==> src/rtl/univ_register.sv <==
// Universal WIDTH-bit register: clear, load, inc/dec (wrap or saturate) and
// one-bit logical/arithmetic/rotate shifts, with registered carry and live zero flag.
module univ_register #(
  parameter int               WIDTH   = 8,
  parameter int               SAT     = 0,
  parameter logic [WIDTH-1:0] RST_VAL = '0
) (
  input  logic             clk,
  input  logic             rst_n,
  input  logic             cl,
  input  logic             ld,
  input  logic [WIDTH-1:0] in,
  input  logic             inc,
  input  logic             dec,
  input  logic             sr,
  input  logic             ir,
  input  logic             sl,
  input  logic             il,
  input  logic             rot,
  input  logic             asr,
  output logic [WIDTH-1:0] out,
  output logic             carry,
  output logic             zero
);

  logic [WIDTH-1:0] r_out;
  logic             r_carry;

  logic [WIDTH:0]   w_sum;
  logic [WIDTH:0]   w_diff;
  logic             w_sr_msb;
  logic             w_sl_lsb;
  logic [WIDTH-1:0] w_next;
  logic             w_next_c;

  // Carry and borrow come from the extra bit of a WIDTH+1 wide operation.
  assign w_sum    = {1'b0, r_out} + {{WIDTH{1'b0}}, 1'b1};
  assign w_diff   = {1'b0, r_out} - {{WIDTH{1'b0}}, 1'b1};

  assign w_sr_msb = rot ? r_out[0] : (asr ? r_out[WIDTH-1] : ir);
  assign w_sl_lsb = rot ? r_out[WIDTH-1] : il;

  always_comb begin
    w_next   = r_out;
    w_next_c = r_carry;
    if (cl) begin
      w_next   = '0;
      w_next_c = 1'b0;
    end else if (ld) begin
      w_next   = in;
      w_next_c = 1'b0;
    end else if (inc) begin
      w_next_c = w_sum[WIDTH];
      w_next   = (w_sum[WIDTH] && (SAT != 0)) ? r_out : w_sum[WIDTH-1:0];
    end else if (dec) begin
      w_next_c = w_diff[WIDTH];
      w_next   = (w_diff[WIDTH] && (SAT != 0)) ? r_out : w_diff[WIDTH-1:0];
    end else if (sr) begin
      w_next   = {w_sr_msb, r_out[WIDTH-1:1]};
      w_next_c = r_out[0];
    end else if (sl) begin
      w_next   = {r_out[WIDTH-2:0], w_sl_lsb};
      w_next_c = r_out[WIDTH-1];
    end
  end

  always_ff @(posedge clk) begin
    if (!rst_n) begin
      r_out   <= RST_VAL;
      r_carry <= 1'b0;
    end else begin
      r_out   <= w_next;
      r_carry <= w_next_c;
    end
  end

  assign out   = r_out;
  assign carry = r_carry;
  assign zero  = (r_out == '0);

endmodule
==> config.mk <==
export PLATFORM = asap7
export DESIGN_NAME = univ_register
export DESIGN_NICKNAME = d
export VERILOG_FILES = /design/src/rtl/univ_register.sv
export SDC_FILE = /design/constraint.sdc
export NUM_CORES = 1
export LEC_CHECK = 0
export BUFFER_PORTS_ARGS = -buffer_cell BUFx2_ASAP7_75t_R
export CORE_MARGIN = 1
export CORE_UTILIZATION = 39
export CORNER = WC
export CTS_CLUSTER_DIAMETER = 40
export DETAILED_ROUTE_END_ITERATION = 12
export SLEW_MARGIN = 0
export SYNTH_ARGS = -nofsm -noshare
export SYNTH_HDL_FRONTEND = slang
export SYNTH_SLANG_ARGS = --single-unit
==> constraint.sdc <==
# times in ps, capacitances in fF
create_clock -name clk -period 480 [get_ports clk]
set_clock_uncertainty 20 [all_clocks]
set_input_delay 48 -clock clk [delete_from_list [all_inputs] [get_ports clk]]
set_output_delay 48 -clock clk [all_outputs]
set_load 5 [all_outputs]
==> out/results.txt, run 1 <==
initial drt markers = 54
Port Buffers = 29
Crit. End Element = output pin
worst vdd ir = 757 µV
ANT nets after route = 0
clk slew on worst S/H paths = 25 ps
worst slew pin tran = 119 ps
chip height = 8.28 µm
postcts setup bufs = 0
Layout Nets = 193
Hold Crit Class = primary input to register
Worst Path Max Fanout = 3
Fin. Hold Viols = 0
Clock Tree Buf Depth = 2
share of layout cells above drive strength 1 = 0.448
Setup crit start kind = register
TritonRoute pass-1 iters = 2
outcome = complete, no violations
first-pass GRT wire length = 604 µm
Starting Density = 0.417
CTS Buf Count = 3
H-tree levels = 1
Seq/Total Area, Yosys = 0.170
Rows = 22
Setup violations, final = 0
Core Area = 36.9 µm²
Pwr per Cell Area = 3190 nW/µm²
Die W = 8.28 µm
hold_ws = 7.85 ps
Seq cells post-synth = 9
final wirelength = 377 µm
commonest non-fill, non-tap cell in the layout = BUFx2
CTS tree = built
crit path DAT = 347 ps
Vias per Instance = 6.57
crit path kind = register to output pin
CP required = 412 ps
P&R area growth vs syn = 20.9%
min cycle time layout = 415 ps
vias in the first global route = 1335
grt ovf = 0
GRT Total Usage = 0.0699
die area = 68.6 µm²
syn nets = 165
Netlist cell types = 27
Pins Over Slew Limit = 0
slew margin rel. = 0.628
Tcrit/Tclk final = 0.865
clk sinks = 9
RD Place Congestion = 0.478
placed cells = 212
final std cells w/o fill = 216
Setup TNS = 0 ps
hold path depth = 3
diodes inserted = 0
root buffer cell = BUFx2
Avg Cell Area, Syn = 0.106 µm²
Fmax = 2410 MHz
RSZ-0062 raised after global routing = false
Leakage = 0.214 µW
DPL Wire Length = 292 µm
hold-fix buffers at CTS = 0
clock latency at the later pin of the worst-skew pair = 57 ps
commonest cells after routing, fill and taps aside = BUFx2 (42), INVx1 (16), AO21x1 (15)
# IOs = 30
largest net degree at the start of global routing = 19
WL/cell = 1.75 µm
r2r worst-path depth = 6
Mapped Cells = 145
area of the mapped netlist = 15.4 µm²
DR DRC count = 0
YS warnings = 1
cts repair resizes = 0
max_cap viols = 0
total number of vias = 1419
layout make-up:
cell class	instances	area, µm²
inverters	16	0.700
flip-flops and latches	9	2.62
fillers	209	18.3
clock buffers	4	0.292
well taps	44	1.28
multi-input cells	105	10.9
repair buffers	38	2.77
registers in the layout, indices dropped and copies added (netlist names):
signal,cells
carry,1
out,8
Yosys cell counts:
master	instances	share of area
OA21x2	12	0.080
AOI221x1	1	0.013
OR4x1	1	0.0066
INVx1	16	0.045
OAI21x1	6	0.045
OR3x1	10	0.057
XNOR2x2	6	0.063
AND3x2	1	0.0066
AND2x2	9	0.051
BUFx2	13	0.062
XNOR2x1	1	0.011
NAND2x1	9	0.051
OR2x2	1	0.0057
AO21x1	15	0.085
AND3x1	8	0.045
AO33x2	1	0.0095
BUFx3	2	0.011
AO22x1	2	0.017
AND5x1	1	0.0076
DFFHQNx1	9	0.17
AOI21x1	3	0.023
AO221x1	3	0.028
AO32x1	4	0.030
OA211x2	5	0.038
AND4x1	1	0.0066
NOR2x1	4	0.023
OR5x1	1	0.0076
cells by family (layout without fill, tap and decap cells):
family,count (synthesis),after routing,synth area share
compound gates,52,52,0.369
simple gates,46,46,0.268
buf+inv,31,58,0.118
flops,9,9,0.170
xor+xnor,7,7,0.0739
final timing paths:
path                                             to                start  slack [ps]
worst max-delay path                           zero  out[4]$_SDFFE_PP0P_          65
worst min register to register   carry$_SDFFE_PP0P_   carry$_SDFFE_PP0P_          85
worst max register to register  out[3]$_SDFFE_PP0P_  out[0]$_SDFFE_PP0P_          76
worst min-delay path            out[2]$_SDFFE_PP0P_                in[2]           8
critical path, stage by stage (launching register included):
cell      delay, ps
DFFHQNx1         86
AND5x1           75
AND3x1           50
AND2x2           38
BUFx2            42
metrics by stage:
stage          cell area [µm²]  total power, µW  setup WS [ps]  utilization
2_1_floorplan             15.4             42.4           38.7            -
3_3_place_gp              18.3             47.3           75.9        0.497
3_5_place_dp              18.3             47.5           74.6        0.497
4_1_cts                   18.6             59.6           64.8        0.505
5_1_grt                   18.6             61.7           56.6        0.505
6_report                  18.6             59.3           64.6        0.505
where the power goes:
part           switching [µW]  leakage (µW)  internal [µW]
Sequential              0.781        0.0240           18.6
Clock                    5.89       0.00377           6.54
Combinational            13.2         0.186           14.1
per-layer routing:
metal,track usage,share of wire,routed length (µm),vias up
M1,-,-,-,562
M2,0.161,0.39,148,749
M3,0.132,0.45,168,94
M4,0.0207,0.12,47,14
M5,0.0256,0.034,13,0
M6,0,0,0,0
M7,0,0,0,-
No activity file was read; power rests on OpenSTA's default activity.
==> run 2, diff against run 1 <==
MAX_ROUTING_LAYER = M5   (was not set)
==> run 2 against run 1 <==
Cell count is the same. Worst hold slack gained 0.051 ps. First-iteration DRC count shrank 46%. Flip-flop and latch count is the same.
==> out/results.txt, run 2 (synthesis gave the netlist of run 1 again) <==
outcome = complete, no violations
Critical Path, Cell by Cell = AND5x1, AND3x1, AND2x2, BUFx2
vias in the first global route = 1327
Leakage = 0.214 µW
Fmax = 2400 MHz
worst slew pin tran = 122 ps
hold-fix buffers at CTS = 0
share of layout cells above drive strength 1 = 0.448
WL/cell = 1.75 µm
Tcrit/Tclk final = 0.869
Layout Nets = 193
Pins Over Slew Limit = 0
crit path kind = register to output pin
total number of vias = 1386
Clock Tree Buf Depth = 2
Core Area = 36.9 µm²
slowest stage delay, CP = 86 ps
TritonRoute pass-1 iters = 4
clk slew on worst S/H paths = 26 ps
Rows = 22
M4 WL = 36 µm
Pwr per Cell Area = 3190 nW/µm²
Fin. Hold Viols = 0
wl on M2 = 158 µm
Final Util = 0.505
Port Buffers = 29
DR DRC count = 0
# IOs = 30
RSZ-0062 raised after global routing = false
diodes inserted = 0
largest net degree at the start of global routing = 19
worst vdd ir = 770 µV
Largest register FFs = 8
CTS Buf Count = 3
Slowest cell on crit path = DFFHQNx1
Setup crit start kind = register
ANT nets after route = 0
CTS tree = built
Worst Path Buf+Inv = 1
die area = 68.6 µm²
RD Place Congestion = 0.527
commonest non-fill, non-tap cell in the layout = BUFx2
chip height = 8.28 µm
Fillers = 230
GRT Total Usage = 0.0907
max_cap viols = 0
grt ovf = 0
min cycle time layout = 417 ps
Starting Density = 0.417
Setup violations, final = 0
first-pass GRT wire length = 601 µm
slew margin rel. = 0.618
clk sinks = 9
Setup TNS = 0 ps
H-tree levels = 1
crit path DAT = 349 ps
initial drt markers = 29
DPL Wire Length = 292 µm
crit-path leading delay family = simple AND/OR/NAND/NOR gates
P&R area growth vs syn = 20.9%
Crit. End Element = output pin
clock latency at the later pin of the worst-skew pair = 56 ps
cts repair resizes = 0
Worst Path Max Fanout = 3
final wirelength = 378 µm
postcts setup bufs = 0
commonest cells after routing, fill and taps aside = BUFx2 (42), INVx1 (16), AO21x1 (15)
Vias per Instance = 6.42
M3 WL = 173 µm
Die W = 8.28 µm
root buffer cell = BUFx2
Hold Crit Class = primary input to register
CP required = 412 ps
==> run 2: cell counts in the layout (fill, tap and decap cells not counted) <==
Identical to the previous run, type by type.
==> run 2: per-layer routing <==
metal  up-vias  part of all wire  track usage
M7           -                 0            -
M6           0                 0            -
M5           0             0.026       0.0192
M4          11             0.095       0.0171
M3          86              0.46        0.133
M2         727              0.42        0.168
M1         562                 -            -
==> run 2: path summary, 6_finish.rpt <==
| kind | end | slack [ps] | start | cells past startpoint |
|---|---|---|---|---|
| worst max-delay path | zero | 63 | out[4]$_SDFFE_PP0P_ | 4 |
| worst min-delay path | out[2]$_SDFFE_PP0P_ | 8 | in[2] | 3 |
| worst max register to register | out[3]$_SDFFE_PP0P_ | 76 | out[0]$_SDFFE_PP0P_ | 6 |
| worst min register to register | carry$_SDFFE_PP0P_ | 85 | carry$_SDFFE_PP0P_ | 2 |
==> run 2: layout make-up <==
type / instances / area (µm²) / area share
Sequential cell: 9 / 2.62 / 0.141
Timing Repair Buffer: 38 / 2.77 / 0.149
Clock buffer: 4 / 0.292 / 0.0157
Multi-Input combinational cell: 105 / 10.9 / 0.588
Inverter: 16 / 0.700 / 0.0376
Tap cell: 44 / 1.28 / 0.0689
==> run 2: where the power goes <==
part | internal, µW | leakage [µW] | total [µW] | switching, µW
clock network | 6.54 | 0.00377 | 12.4 | 5.85
logic | 14.1 | 0.186 | 27.6 | 13.3
registers | 18.6 | 0.0240 | 19.4 | 0.797
==> run 2: per-stage QoR <==
step	setup WS, ps	instances	cell area (µm²)	total power, µW	hold WS (ps)
after global routing	55.3	216	18.6	61.4	5.94
final	62.8	216	18.6	59.4	7.90
after floorplan	38.7	145	15.4	42.4	41.4
after global placement	75.9	212	18.3	47.3	72.0
after CTS	66.1	216	18.6	59.4	9.09
after detailed placement	75.1	212	18.3	47.5	72.3
==> run 2: worst min-delay path: cells and delay by family <==
kind,cells,cell delay (ps)
buffers and inverters,1,24
AO/OA/AOI/OAI,2,33
==> run 3, diff against run 2 <==
ABC_CLOCK_PERIOD_IN_PS = 480   (was not set)
CORE_UTILIZATION = 42   (was 39)
PLACE_DENSITY = 0.66   (was not set)
==> run 3 against run 2 <==
Design area fell by 0.39%. Total power fell by 0.11%. Die area fell by 5.5%. Worst hold slack improved by 0.85 ps.
==> out/results.txt, run 3 (synthesis gave the netlist of run 1 again) <==
Hold Crit Class = primary input to register
initial drt markers = 22
Largest register FFs = 8
Slowest cell on crit path = DFFHQNx1
Vias per Instance = 6.51
max_cap viols = 0
first-pass GRT wire length = 593 µm
worst slew pin tran = 116 ps
GRT Total Usage = 0.0918
diodes inserted = 0
cts repair resizes = 0
Crit. End Element = output pin
slowest stage delay, CP = 86 ps
Fin. Hold Viols = 0
GRT Max-Usage Layer = M2
hold-fix buffers at CTS = 0
clk sinks = 9
register area = 2.62 µm²
crit-path leading delay family = simple AND/OR/NAND/NOR gates
Port Buffers = 29
DR DRC count = 0
Setup violations, final = 0
min cycle time layout = 415 ps
commonest cells after routing, fill and taps aside = BUFx2 (41), INVx1 (16), AO21x1 (15)
commonest non-fill, non-tap cell in the layout = BUFx2
outcome = complete, no violations
placed cells = 211
ANT nets after route = 0
Worst Path Buf+Inv = 1
Core Area = 35.6 µm²
largest net degree at the start of global routing = 19
Setup TNS = 0 ps
startpoint of the worst hold path = in[2]
WL/cell = 1.69 µm
RSZ-0062 raised after global routing = false
M4 Use GR = 0.0126
M3 GRT Util = 0.135
postcts setup bufs = 0
final std cells w/o fill = 215
Layout Nets = 192
H-tree levels = 1
Tcrit/Tclk final = 0.864
Worst R2R Start = out[0]$_SDFFE_PP0P_
Multi-input gate area = 10.9 µm²
clock latency at the later pin of the worst-skew pair = 57 ps
crit path DAT = 347 ps
DPL Wire Length = 281 µm
Clock Tree Buf Depth = 2
Worst Path Max Fanout = 3
Setup crit start kind = register
Fmax = 2410 MHz
P&R area growth vs syn = 20.5%
# IOs = 30
setup slack, reg-to-reg = 77 ps
M2 Track Usage GR = 0.166
Critical Path, Cell by Cell = AND5x1, AND3x1, AND2x2, BUFx2
total number of vias = 1399
Fillers = 221
share of layout cells above drive strength 1 = 0.444
Starting Density = 0.432
Pwr per Cell Area = 3200 nW/µm²
slew margin rel. = 0.638
CP required = 412 ps
TritonRoute pass-1 iters = 2
clk slew on worst S/H paths = 27 ps
Die W = 8.05 µm
crit path kind = register to output pin
final wirelength = 364 µm
RD Place Congestion = 0.535
CP startpoint = out[4]$_SDFFE_PP0P_
worst vdd ir = 709 µV
grt ovf = 0
chip height = 8.05 µm
root buffer cell = BUFx2
CTS tree = built
Rows = 22
vias in the first global route = 1353
Leakage = 0.213 µW
Pins Over Slew Limit = 0
die area = 64.9 µm²
CTS Buf Count = 3
## run 3: changes by cell type in the layout (fill, tap and decap cells not counted), sizes merged
cell  before  now
BUF       42   41
## run 3: power breakdown
| group | total (µW) | internal, µW | switching (µW) |
|---|---|---|---|
| clock network | 12.6 | 6.55 | 6.07 |
| registers | 19.4 | 18.6 | 0.785 |
| logic | 27.3 | 14.0 | 13.1 |
| total | 59.3 | 39.1 | 20.0 |
## run 3: path summary, 6_finish.rpt
path / endpoint / depth (start not counted)
worst max-delay path: zero / 4
worst min-delay path: out[2]$_SDFFE_PP0P_ / 3
worst max register to register: out[3]$_SDFFE_PP0P_ / 6
worst min register to register: carry$_SDFFE_PP0P_ / 2
## run 3: area by class of cell
cell class | count | share of cell area
Multi-Input combinational cell | 105 | 0.590
Inverter | 16 | 0.0377
Tap cell | 44 | 0.0692
Clock buffer | 4 | 0.0157
Sequential cell | 9 | 0.142
Timing Repair Buffer | 37 | 0.145
## run 3: metrics by stage
stage                     hold slack (ps)  utilization  total power, µW  cell area, µm²  worst slack, ps
final                                8.75        0.521             59.3            18.5             65.3
after detailed placement             72.9        0.513             47.3            18.3             76.6
after global placement               72.0        0.513             47.1            18.3             78.5
after floorplan                      41.4            -             42.4            15.4             38.7
after CTS                            8.58        0.521             59.3            18.5             64.7
after global routing                 6.05        0.521             61.3            18.5             55.8
## run 3: worst reg2reg max path, stage delays in order, from the launching register on
cell and delay, ps:
DFFHQNx1 86, BUFx2 57, AND3x1 59, XNOR2x2 59, AO21x1 30, OR3x1 43
AO32x1 47
## run 3: metal layers
layer  wire length [µm]  part of all wire
M7                    0                 0
M6                    0                 0
M4                   29             0.080
M3                  168              0.46
M2                  151              0.41
M5                   14             0.038
